$ cat src/rtl/brent_kung_operand_recover.sv
// rtl/brent_kung_operand_recover.sv - digit-serial recovery of an addend from a BrentKung adder sum
//
// Recovers a = sum - b, working DIGIT bits per cycle from the LSB up, and flags
// results that fall outside the unsigned WIDTH-bit range.
//
// Ports:
//   clk          rising-edge clock
//   rst_n        asynchronous active-low reset
//   in_valid     sum_i/b_i valid
//   in_ready     block is idle and will accept an operation
//   sum_i        adder sum, carry-out in the MSB (WIDTH+1 bits)
//   b_i          known addend (WIDTH bits)
//   out_valid    a_o/range_err_o valid
//   out_ready    consumer accepts the result
//   a_o          recovered addend, (sum_i - b_i) mod 2^WIDTH
//   range_err_o  sum_i - b_i lies outside [0, 2^WIDTH-1]

module brent_kung_operand_recover #(
    parameter int WIDTH = 12,
    parameter int DIGIT = 2
) (
    input  logic             clk,
    input  logic             rst_n,
    input  logic             in_valid,
    output logic             in_ready,
    input  logic [WIDTH:0]   sum_i,
    input  logic [WIDTH-1:0] b_i,
    output logic             out_valid,
    input  logic             out_ready,
    output logic [WIDTH-1:0] a_o,
    output logic             range_err_o
);

    localparam int NDIG  = WIDTH / DIGIT;
    localparam int IDX_W = (NDIG > 1) ? $clog2(NDIG) : 1;
    localparam logic [IDX_W-1:0] LAST_IDX = IDX_W'(NDIG - 1);

    generate
        if (WIDTH % DIGIT != 0) begin : g_bad_digit
            $error("WIDTH must be a multiple of DIGIT");
        end
    endgenerate

    typedef enum logic [1:0] {
        IDLE = 2'd0,
        CALC = 2'd1,
        DONE = 2'd2
    } state_t;

    state_t             state_q, state_d;
    logic [WIDTH:0]     sum_q, sum_d;
    logic [WIDTH-1:0]   b_q, b_d;
    logic [WIDTH-1:0]   a_q, a_d;
    logic               borrow_q, borrow_d;
    logic [IDX_W-1:0]   idx_q, idx_d;
    logic               err_q, err_d;

    // One digit of the subtraction; the extra top bit is the borrow out,
    // set exactly when the digit difference went negative.
    logic [DIGIT:0]     diff;

    always_ff @(posedge clk or negedge rst_n) begin
        if (!rst_n) begin
            state_q  <= IDLE;
            sum_q    <= '0;
            b_q      <= '0;
            a_q      <= '0;
            borrow_q <= 1'b0;
            idx_q    <= '0;
            err_q    <= 1'b0;
        end else begin
            state_q  <= state_d;
            sum_q    <= sum_d;
            b_q      <= b_d;
            a_q      <= a_d;
            borrow_q <= borrow_d;
            idx_q    <= idx_d;
            err_q    <= err_d;
        end
    end

    always_comb begin
        state_d  = state_q;
        sum_d    = sum_q;
        b_d      = b_q;
        a_d      = a_q;
        borrow_d = borrow_q;
        idx_d    = idx_q;
        err_d    = err_q;

        diff = {1'b0, sum_q[int'(idx_q) * DIGIT +: DIGIT]}
             - {1'b0, b_q[int'(idx_q) * DIGIT +: DIGIT]}
             - {{DIGIT{1'b0}}, borrow_q};

        case (state_q)
            IDLE: begin
                if (in_valid) begin
                    sum_d    = sum_i;
                    b_d      = b_i;
                    borrow_d = 1'b0;
                    idx_d    = '0;
                    state_d  = CALC;
                end
            end
            CALC: begin
                a_d[int'(idx_q) * DIGIT +: DIGIT] = diff[DIGIT-1:0];
                borrow_d = diff[DIGIT];
                if (idx_q == LAST_IDX) begin
                    // Carry-out set with no final borrow means sum >= 2^WIDTH;
                    // carry-out clear with a final borrow means sum < b.
                    err_d   = sum_q[WIDTH] ^ diff[DIGIT];
                    state_d = DONE;
                end else begin
                    idx_d = idx_q + 1'b1;
                end
            end
            DONE: begin
                if (out_ready) begin
                    state_d = IDLE;
                end
            end
            default: begin
                state_d = IDLE;
            end
        endcase
    end

    assign in_ready    = (state_q == IDLE);
    assign out_valid   = (state_q == DONE);
    assign a_o         = a_q;
    assign range_err_o = err_q;

endmodule

$ cat config.mk
export PLATFORM = asap7
export DESIGN_NAME = brent_kung_operand_recover
export DESIGN_NICKNAME = d
export VERILOG_FILES = /design/src/rtl/brent_kung_operand_recover.sv
export SDC_FILE = /design/constraint.sdc
export NUM_CORES = 1
export LEC_CHECK = 0
export BUFFER_PORTS_ARGS = -buffer_cell BUFx2_ASAP7_75t_R
export CORE_MARGIN = 1.2
export CORE_UTILIZATION = 39
export CORNER = TC
export DETAILED_ROUTE_END_ITERATION = 16
export SKIP_CTS_REPAIR_TIMING = 1
export SYNTH_ARGS = -nofsm -noshare
export SYNTH_HDL_FRONTEND = slang
export SYNTH_SLANG_ARGS = --single-unit
export TNS_END_PERCENT = 50
$ cat constraint.sdc
# times in ps, capacitances in fF
create_clock -name clk -period 360 [get_ports clk]
set_input_delay 18 -clock clk [delete_from_list [all_inputs] [get_ports clk]]
set_output_delay 18 -clock clk [all_outputs]
set_load 10 [all_outputs]
Word level (Yosys, flattened, before mapping)
Cells that the tools add are included.

operators by class
  add/sub/neg operators = 4
  multipliers = 0
  div/mod/pow operators = 0
  order comparisons = 0
  equality and inequality tests = 7
  shifts and indexed selects = 4
  mux-type cells = 10
  bitwise logic cells = 1
  reductions and logical operators = 7

operators by type and width
  cell                                                                      count
  4-bit negation with 33-bit output                                         1
  2-bit by 33-bit variable shift with 12-bit output (first input constant)  1
  2-bit by 33-bit variable part select with 12-bit output                   1
  13-bit by 5-bit variable part select with 2-bit output                    1
  12-bit bitwise mux                                                        1
  12-bit by 5-bit variable part select with 2-bit output                    1
  2-bit 2-to-1 mux                                                          3
  3-bit 2-to-1 mux                                                          2
  2-bit inequality test (second input constant)                             3
  2-bit one-hot mux with 3 select lines                                     1
  3-bit one-hot mux with 2 select lines                                     1
  2-bit AND reduction                                                       3
  3-bit AND reduction                                                       2
  3-bit by 1-bit adder with 3-bit output (second input constant)            1
  3-bit == test (second input constant)                                     1
  2-bit by 2-bit subtractor with 3-bit output                               1
  3-bit by 1-bit subtractor with 3-bit output                               1
  2-bit by 1-bit == test with 1-bit output (second input constant)          1
  2-bit == test (second input constant)                                     1
  2-bit logical NOT                                                         1
  2-bit by 1-bit inequality test with 1-bit output (second input constant)  1
  1-bit one-hot mux with 2 select lines                                     1
  2-bit nonzero test                                                        1
  1-bit 2-to-1 mux                                                          1
  1-bit XOR                                                                 1

storage, ports and cells
  bits in registers = 44
  bits in latches = 0
  bits in writable memories = 0
  bits in read-only memories = 0
  bits of input ports = 29
  output and inout port bits = 15
  memories = 0

Depth between registers and ports, before layout
Gate-level depths: netlist of run 1.

  depth after elaboration = 5
  gate-level depth with buffers = 10

Worst setup path before layout of run 1
Ideal clock, no wire load.

  path kind = register to register
  from = register idx_q[0]
  to = register a_q[11], in the netlist a_o[11]
  data arrival time = 356.5 ps
  setup slack = -16.7 ps
  stages on the path, launching flop included = 10
  path buffers = 1
  clock period less this slack = 376.7 ps
  path through = DFFASRHQNx1 > BUFx4f > INVx2 > OA211x2 > AO21x1 > AO32x1 > FAx1 > INVx1 > FAx1 > OA21x2

on the way
  longest elaborated chain between the ends = 5

ends and longest elaborated chain
  what                                                                                                                                     RTL line  text
  from (decl)                                                                                                                              55        logic [IDX_W-1:0] idx_q, idx_d;
  from (signal assigned)                                                                                                                   77        idx_q <= idx_d;
  13-bit by 5-bit variable part select with 2-bit output / 12-bit by 5-bit variable part select with 2-bit output (equally long branches)  91, 92
  2-bit by 2-bit subtractor with 3-bit output                                                                                              92        - {1'b0, b_q[int'(idx_q) * DIGIT +: DIGIT]}
  3-bit by 1-bit subtractor with 3-bit output                                                                                              93        - {{DIGIT{1'b0}}, borrow_q};
  2-bit by 33-bit variable part select with 12-bit output                                                                                  106       a_d[int'(idx_q) * DIGIT +: DIGIT] = diff[DIGIT-1:0];
  12-bit bitwise mux (*)                                                                                                                   106
  to (signal assigned)                                                                                                                     67        a_q <= '0;
  to (signal assigned)                                                                                                                     75        a_q <= a_d;
  to (decl)                                                                                                                                53        logic [WIDTH-1:0] a_q, a_d;

Every way passes the cells marked *; elsewhere a longest branch is shown, timed or not.
A chain may end at the register's enable or synchronous reset.

Worst setup path after layout of run 1
  from = register idx_q[0]
  to = register a_q[1], in the netlist a_o[1]

The elaborated chain is that of the path after synthesis.

==> results.tsv, run 1 <==
metric	value	unit
crit_chain	BUFx3, NAND2x1, OA222x2, AO21x1, FAx1, INVx1, FAx1, BUFx3, OA21x2	
pwr-share-seq	0.316	
grt_overflow	0	
ctsLongestPathBuffers	2	
slew_violations	0	
place_hpwl	440	um
grt_use_total	0.0560	
final_cells	437	
tightest_slew	192	ps
powerDensity	22200	mW/mm2
synth_compound_area_frac	0.188	
routed_wl	621	um
start_util	0.403	
clock_sinks	44	
insertion_delay	54	ps
ir_drop	5.25	mV
yosysTopAreaCell	DFFASRHQNx1	
coreArea	81.3	um2
vias_per_cell	5.52	
yosysMostFrequentCell	DFFASRHQNx1	
rsz0062_at_grt	true	
syn_avg_cell_area	0.149	um2
dieArea	134	um2
syn_inst	220	
required	400	ps
max_stage_delay	92	ps
drt_first_iter_violations	60	
combPwrFrac	0.610	
placed_area	39.6	um2
worst_setup_path_end_kind	register	
cts_tree	built	
finalHoldViolations	0	
cp.arrival	392	ps
synth_xor_area_frac	0.00489	
nets	401	
clkPwrFrac	0.074	
first_pass_iters	3	
crit_path_start_kind	register	
synthSimpleGateAreaFrac	0.205	
synth_comb_area_leader	simple AND/OR/NAND/NOR gates	
grt_pass1_vias	2079	
synth_top_area_share	0.509	
intPower	0.560	mW
wl_m2	268	um
route.m4.wl	40	um
crit_fanout	6	
final_core_util	0.547	
synthTopCellsByArea	DFFASRHQNx1 (51%), AO21x1 (8.5%), NOR2x1 (6.7%), NAND2x1 (6.1%), OA21x2 (5.0%)	
stdcell_area	44.4	um2
yosysSeqAreaShare	0.509	
crit_family	flip-flops	
slew_headroom	0.400	
ant_nets	0	
synthDistinctLibCells	30	
period_minus_slack	353	ps
dp.cells	372	
setup_viol	0	
ys_warn_count	1	
die_w	11.6	um
routed.top_layer	M5	
io_buffers	43	
path_buf_inv	3	
routedWlPerCell	1.42	um
ys_async_sr_fraction	1.00	
finalClockSkew	4.93	ps
cts_root_buf	BUFx2	
switching_share	0.433	
vias	2411	
wl_m3	286	um
outcome	finished clean	
die_height	11.6	um
path_clk_slew	39	ps
placement_rows	33	
ios	44	
area_delta_synth_final	35.5	%
synthAdderAreaFrac	0.0124	
p_leak	28.4	nW
syn_area	32.8	um2
drc_errors	0	
setup.worst_path.class	reg2reg	
antenna_cells	0	
cap_violations	0	
dp_slack	-40.5	ps
hp-class	in2async	
gp_congestion	0.556	
max_freq	2830	MHz
numCtsBuffers	5	
grt_pass1_wl	989	um
dominantRegCellSynth	DFFASRHQNx1	
synth_common_cells	DFFASRHQNx1 (44), AO21x1 (32), NOR2x1 (25)	
htreeDepth	2	
grt_max_degree	51	
critPathSlowestCell	DFFASRHQNx1	
setup_ws	7.14	ps
switchingPower	0.428	mW
period_share	0.980	
drive_gt1_frac	0.420	
ys_ff_latch	44	
power groups by stage:
stage / sequential (mW) / combinational, mW / clock (mW)
final: 0.313 / 0.602 / 0.0729
after global routing: 0.319 / 0.631 / 0.0783
after CTS: 0.314 / 0.575 / 0.0743
after detailed placement: 0.319 / 0.574 / 0
after global placement: 0.320 / 0.571 / 0
after floorplan: 0.305 / 0.489 / 0
cell usage in the layout, fill, tap and decap left out, types with 2 or more instances in the layout:
cell type / count
AO32x1: 2
INVx1: 21
OA211x2: 3
NOR2x1: 25
FAx1: 2
NAND2x2: 2
TIEHIx1: 44
DFFASRHQNx1: 44
AND2x2: 5
AO21x1: 32
OR4x1: 4
BUFx3: 14
OR2x2: 5
OAI21x1: 6
OR3x1: 5
BUFx6f: 2
BUFx2: 104
OR5x1: 4
OA21x2: 16
NAND2x1: 22
registers in the layout, indices dropped and copies added, names as in the netlist:
| signal | cells |
|---|---|
| b_q | 12 |
| idx_q | 3 |
| range_err_o | 1 |
| sum_q | 13 |
| a_o | 12 |
| state_q | 2 |
| borrow_q | 1 |
metrics by stage:
| step | setup TNS [ps] | total power [mW] | hold slack (ps) |
|---|---|---|---|
| global route | -10.5 | 1.03 | 6.15 |
| finish | 0 | 0.988 | 7.88 |
| detailed placement | -238 | 0.893 | 42.7 |
| global placement | -216 | 0.891 | 42.6 |
| floorplan | -70.5 | 0.794 | -3.16 |
| CTS | -268 | 0.963 | -24.8 |
layout make-up:
| class | count | area [um2] |
|---|---|---|
| clock buffer | 8 | 0.685 |
| inverter | 23 | 1.14 |
| tie | 44 | 1.92 |
| fill | 466 | 36.9 |
| timing repair buffer | 113 | 8.59 |
| sequential | 44 | 16.7 |
| tap | 66 | 1.92 |
| multi-input combinational | 139 | 13.5 |
final timing paths:
path	start	endpoint	slack (ps)	cells after the start
min in group clk	out_ready	state_q[1]	8	5
min	rst_n	a_o[4]	8	2
min reg2reg	borrow_q	borrow_q	55	1
max	idx_q[0]	a_o[1]	7	9
max in group asynchronous	rst_n	idx_q[0]	308	2
max reg2reg	idx_q[0]	a_o[1]	7	9
per-layer routing:
layer / global-route usage / up-vias
M7: 0 / -
M6: 0 / 0
M5: 0.0189 / 0
M4: 0.0228 / 22
M3: 0.102 / 92
M2: 0.133 / 1322
M1: - / 975
cells by family after synthesis:
logic type / count (synthesis)
xor+xnor: 1
buf+inv: 36
flops: 44
other cells: 1
fa+ha+maj: 2
simple gates: 74
compound gates: 62
Note: power is estimated with default switching activity, not from simulation.
==> run 2: changes to the inputs <==
--- a/config.mk
+++ b/config.mk
@@ -12,2 +12,3 @@
 export DETAILED_ROUTE_END_ITERATION = 16
+export SETUP_SLACK_MARGIN = 50.0
 export SKIP_CTS_REPAIR_TIMING = 1
==> constraint.sdc (replaced) <==
# times in ps, capacitances in fF
create_clock -name clk -period 360 [get_ports clk]
set_input_delay 90 -clock clk [delete_from_list [all_inputs] [get_ports clk]]
set_output_delay 90 -clock clk [all_outputs]
set_load 10 [all_outputs]
==> run 2 against run 1 <==
  * Clock skew up 1.1 ps
  * Combinational power about the same
  * Critical path type unchanged
  * Via count down 8.8%
  * Critical endpoint is now a_o[7]
  * Critical path depth up 1
  * Die area unchanged
==> results.tsv, run 2 (synthesis results as in run 1) <==
metric	value	unit
grt_overflow	0	
ant_nets	0	
nets	352	
crit_chain	BUFx6f, NAND2x2, OA211x2, AO21x1, AO32x1, FAx1, INVx1, FAx1, BUFx3, OA21x2	
drt_first_iter_violations	56	
placed_area	39.6	um2
htreeDepth	2	
place_hpwl	439	um
tightest_slew	194	ps
io_buffers	43	
largest_register_ffs	13	
period_minus_slack	351	ps
grt_use_total	0.0556	
routedWlPerCell	1.54	um
final_common_cell	BUFx2	
rr_worst_depth	10	
start_util	0.403	
insertion_delay	56	ps
r2r-start	idx_q[1]	
area_delta_synth_final	25.2	%
slew_violations	0	
period_share	0.975	
drc_errors	0	
critPathSlowestCell	DFFASRHQNx1	
vias_per_cell	5.67	
powerDensity	23900	mW/mm2
path_clk_slew	41	ps
hp-start	sum_i[7]	
max_freq	2850	MHz
hp-class	in2reg	
antenna_cells	0	
first_pass_iters	3	
ios	44	
stdcell_area	41.1	um2
required	413	ps
finalPower	0.983	mW
die_w	11.6	um
routed_wl	598	um
outcome	finished clean	
r2r_setup_slack	9	ps
placement_rows	33	
finalClockSkew	6.03	ps
clock_sinks	44	
timing.critical_path.to	a_o[7]	
startpoint	idx_q[1]	
worst_setup_path_end_kind	register	
dp_slack	-35.3	ps
die_height	11.6	um
final_core_util	0.505	
reg2reg_to	a_o[7]	
rsz0062_at_grt	true	
finalHoldViolations	0	
gp_congestion	0.532	
slew_headroom	0.393	
coreArea	81.3	um2
cpMostUsedCell	FAx1	
cap_violations	0	
setup_viol	0	
max_stage_delay	66	ps
regMostFlops	sum_q	
dieArea	134	um2
cts_root_buf	BUFx2	
cts_tree	built	
min_path_cells	2	
setup_tns	0	ps
ctsLongestPathBuffers	2	
vias	2199	
crit_fanout	10	
drive_gt1_frac	0.339	
final_cell_mix	BUFx2 (49), DFFASRHQNx1 (44), TIEHIx1 (44), AO21x1 (32), NOR2x1 (25)	
cp.arrival	404	ps
setup_ws	8.99	ps
setup.worst_path.class	reg2reg	
grt_pass1_wl	985	um
p_leak	25.7	nW
grt_pass1_vias	2119	
numCtsBuffers	5	
ir_drop	6.04	mV
grt_max_degree	51	
crit_path_start_kind	register	
## run 2: changes by cell type in the layout (fill, tap and decap cells not counted), sizes merged
cell	delta
BUF	-50
INV	+1
## run 2: critical path, delay by kind of cell (launching register included)
family,cells,cell delay (ps)
buffers and inverters,3,74
adder cells (fa/ha/maj),2,79
AND/OR/NAND/NOR,1,9
flip-flops,1,66
AO/OA/AOI/OAI,4,117
## run 2: final cells by class
class	instances	area [um2]
clock buffers	7	0.642
clock inverters	1	0.0729
fillers	455	40.3
inverters	23	1.17
multi-input cells	139	13.6
flip-flops and latches	44	16.7
well taps	66	1.92
tie cells	44	1.92
repair buffers	64	5.09
## run 2: how the worst min path moves through the flow
| stage | slack [ps] | to |
|---|---|---|
| 2_1_floorplan | 55 | borrow_q |
| 3_3_place_gp | 58 | borrow_q |
| 3_5_place_dp | 58 | borrow_q |
| 5_1_grt | 41 | sum_q[3] |
| 6_report | 45 | sum_q[7] |
| 4_1_cts | 44 | b_q[11] |
## run 2: power breakdown
part / internal (mW) / switching, mW
clock: 0.0297 / 0.0466
sequential: 0.250 / 0.0581
combinational: 0.274 / 0.325
## run 2: per-layer routing
| layer | track usage | routed length (um) | part of all wire |
|---|---|---|---|
| M2 | 0.133 | 259 | 0.43 |
| M3 | 0.102 | 276 | 0.46 |
| M4 | 0.0189 | 38 | 0.064 |
| M5 | 0.0205 | 24 | 0.040 |
| M6 | 0 | 0 | 0 |
| M7 | 0 | 0 | 0 |
## run 2: per-stage QoR
step                      instances  hold WS, ps
after floorplan                 263         54.8
after global placement          373         57.5
after detailed placement        373         57.8
after CTS                       381         43.6
after global routing            388         41.2
final                           388         45.5
==> run 3: changes to the inputs <==
- BUFFER_PORTS_ARGS: -buffer_cell BUFx2_ASAP7_75t_R -> -buffer_cell BUFx4_ASAP7_75t_R
==> run 3 against run 2 <==
  * Sequential share of layout area shrank 1.3 points
  * Worst hold slack better by 0.15 ps
  * Maximum frequency shrank 1.8%
  * Clock power barely moved
  * Non-clock buffer count up 1
  * Register-to-register slack got worse by 7 ps
  * Total power increased by 2.4%
  * Largest cell class unchanged
==> results.tsv, run 3 (synthesis results as in run 1) <==
metric	value	unit
first_pass_iters	3	
regMostFlops	sum_q	
crit_family	compound AO/OA/AOI/OAI gates	
slew_violations	0	
area_delta_synth_final	29.5	%
setup.worst_path.class	reg2reg	
crit_path_start_kind	register	
insertion_delay	57	ps
crit_fanout	6	
setup_viol	0	
antenna_cells	0	
cap_violations	0	
hp-class	in2async	
grt_use_total	0.0558	
grt_max_degree	51	
final_cell_mix	DFFASRHQNx1 (44), TIEHIx1 (44), BUFx4 (43), AO21x1 (32), NOR2x1 (25)	
start_util	0.403	
htreeDepth	2	
tightest_slew	112	ps
placed_area	41.2	um2
finalClockSkew	6.71	ps
nets	353	
cts_tree	built	
stdcell_area	42.5	um2
routedWlPerCell	1.55	um
setup_ws	2.38	ps
worst_setup_path_end_kind	register	
setup_tns	0	ps
dp_slack	-45.6	ps
placement_rows	33	
path_clk_slew	40	ps
ctsLongestPathBuffers	2	
place_hpwl	440	um
io_buffers	43	
die_w	11.6	um
grt_pass1_wl	981	um
numCtsBuffers	5	
max_stage_delay	91	ps
drc_errors	0	
clock_sinks	44	
powerDensity	23700	mW/mm2
grt_pass1_vias	2101	
grt_overflow	0	
period_share	0.993	
vias	2239	
cp.arrival	410	ps
slew_headroom	0.649	
finalPower	1.01	mW
ios	44	
wl_m3	277	um
path_buf_inv	3	
fin_hold_ws	45.6	ps
route.m4.wl	46	um
critPathSlowestCell	DFFASRHQNx1	
required	412	ps
routed_wl	604	um
crit_chain	INVx5, OA211x2, AO21x1, AO32x1, FAx1, INVx1, FAx1, BUFx3, OA21x2	
die_height	11.6	um
drt_first_iter_violations	59	
outcome	finished clean	
largest_register_ffs	13	
nFillCells	445	
drive_gt1_frac	0.341	
wl_m2	253	um
gp_congestion	0.550	
period_minus_slack	358	ps
coreArea	81.3	um2
p_leak	28.2	nW
dieArea	134	um2
vias_per_cell	5.76	
max_freq	2800	MHz
ir_drop	6.24	mV
ant_nets	0	
rsz0062_at_grt	true	
cts_root_buf	BUFx2	
cpMostUsedCell	FAx1	
finalHoldViolations	0	
==> run 3: final timing paths <==
kind | start | to | slack, ps | cells past startpoint
worst max register to register | idx_q[0] | a_o[11] | 2 | 9
min in group clk | sum_i[3] | sum_q[3] | 53 | 2
worst max-delay path | idx_q[0] | a_o[11] | 2 | 9
worst min-delay path | rst_n | a_o[6] | 46 | 1
max in group asynchronous | rst_n | b_q[10] | 281 | 1
worst min register to register | borrow_q | borrow_q | 56 | 1
==> run 3: worst reg2reg max path, stage by stage (launching register included) <==
cell	delay, ps
DFFASRHQNx1	91
INVx5	14
OA211x2	39
AO21x1	22
AO32x1	36
FAx1	26
INVx1	19
FAx1	53
BUFx3	28
OA21x2	25
==> run 3: layer usage <==
layer	track usage	vias up	share of wire
M1	-	879	-
M2	0.132	1244	0.42
M3	0.100	97	0.46
M4	0.0228	19	0.076
M5	0.0214	0	0.043
M6	0	0	0
M7	0	-	0
==> run 3: cell type report <==
cell class | count | area, um2 | share of cell area
Sequential cell | 44 | 16.7 | 0.393
Multi-Input combinational cell | 139 | 13.6 | 0.319
Timing Repair Buffer | 65 | 6.49 | 0.153
Tap cell | 66 | 1.92 | 0.0453
Tie cell | 44 | 1.92 | 0.0453
Inverter | 23 | 1.17 | 0.0275
Clock buffer | 7 | 0.642 | 0.0151
Clock inverter | 1 | 0.0729 | 0.00172
==> run 3: where the power goes <==
group,internal [mW],switching [mW],leakage (nW)
Combinational,0.296,0.324,19.7
Sequential,0.250,0.0604,7.75
Clock,0.0296,0.0469,0.793
Total,0.575,0.432,28.2
==> run 3: metrics by stage <==
stage	instances	util
final	389	0.522
after global routing	389	0.522
after CTS	384	0.515
after detailed placement	376	0.506
after global placement	376	0.506
after floorplan	263	-
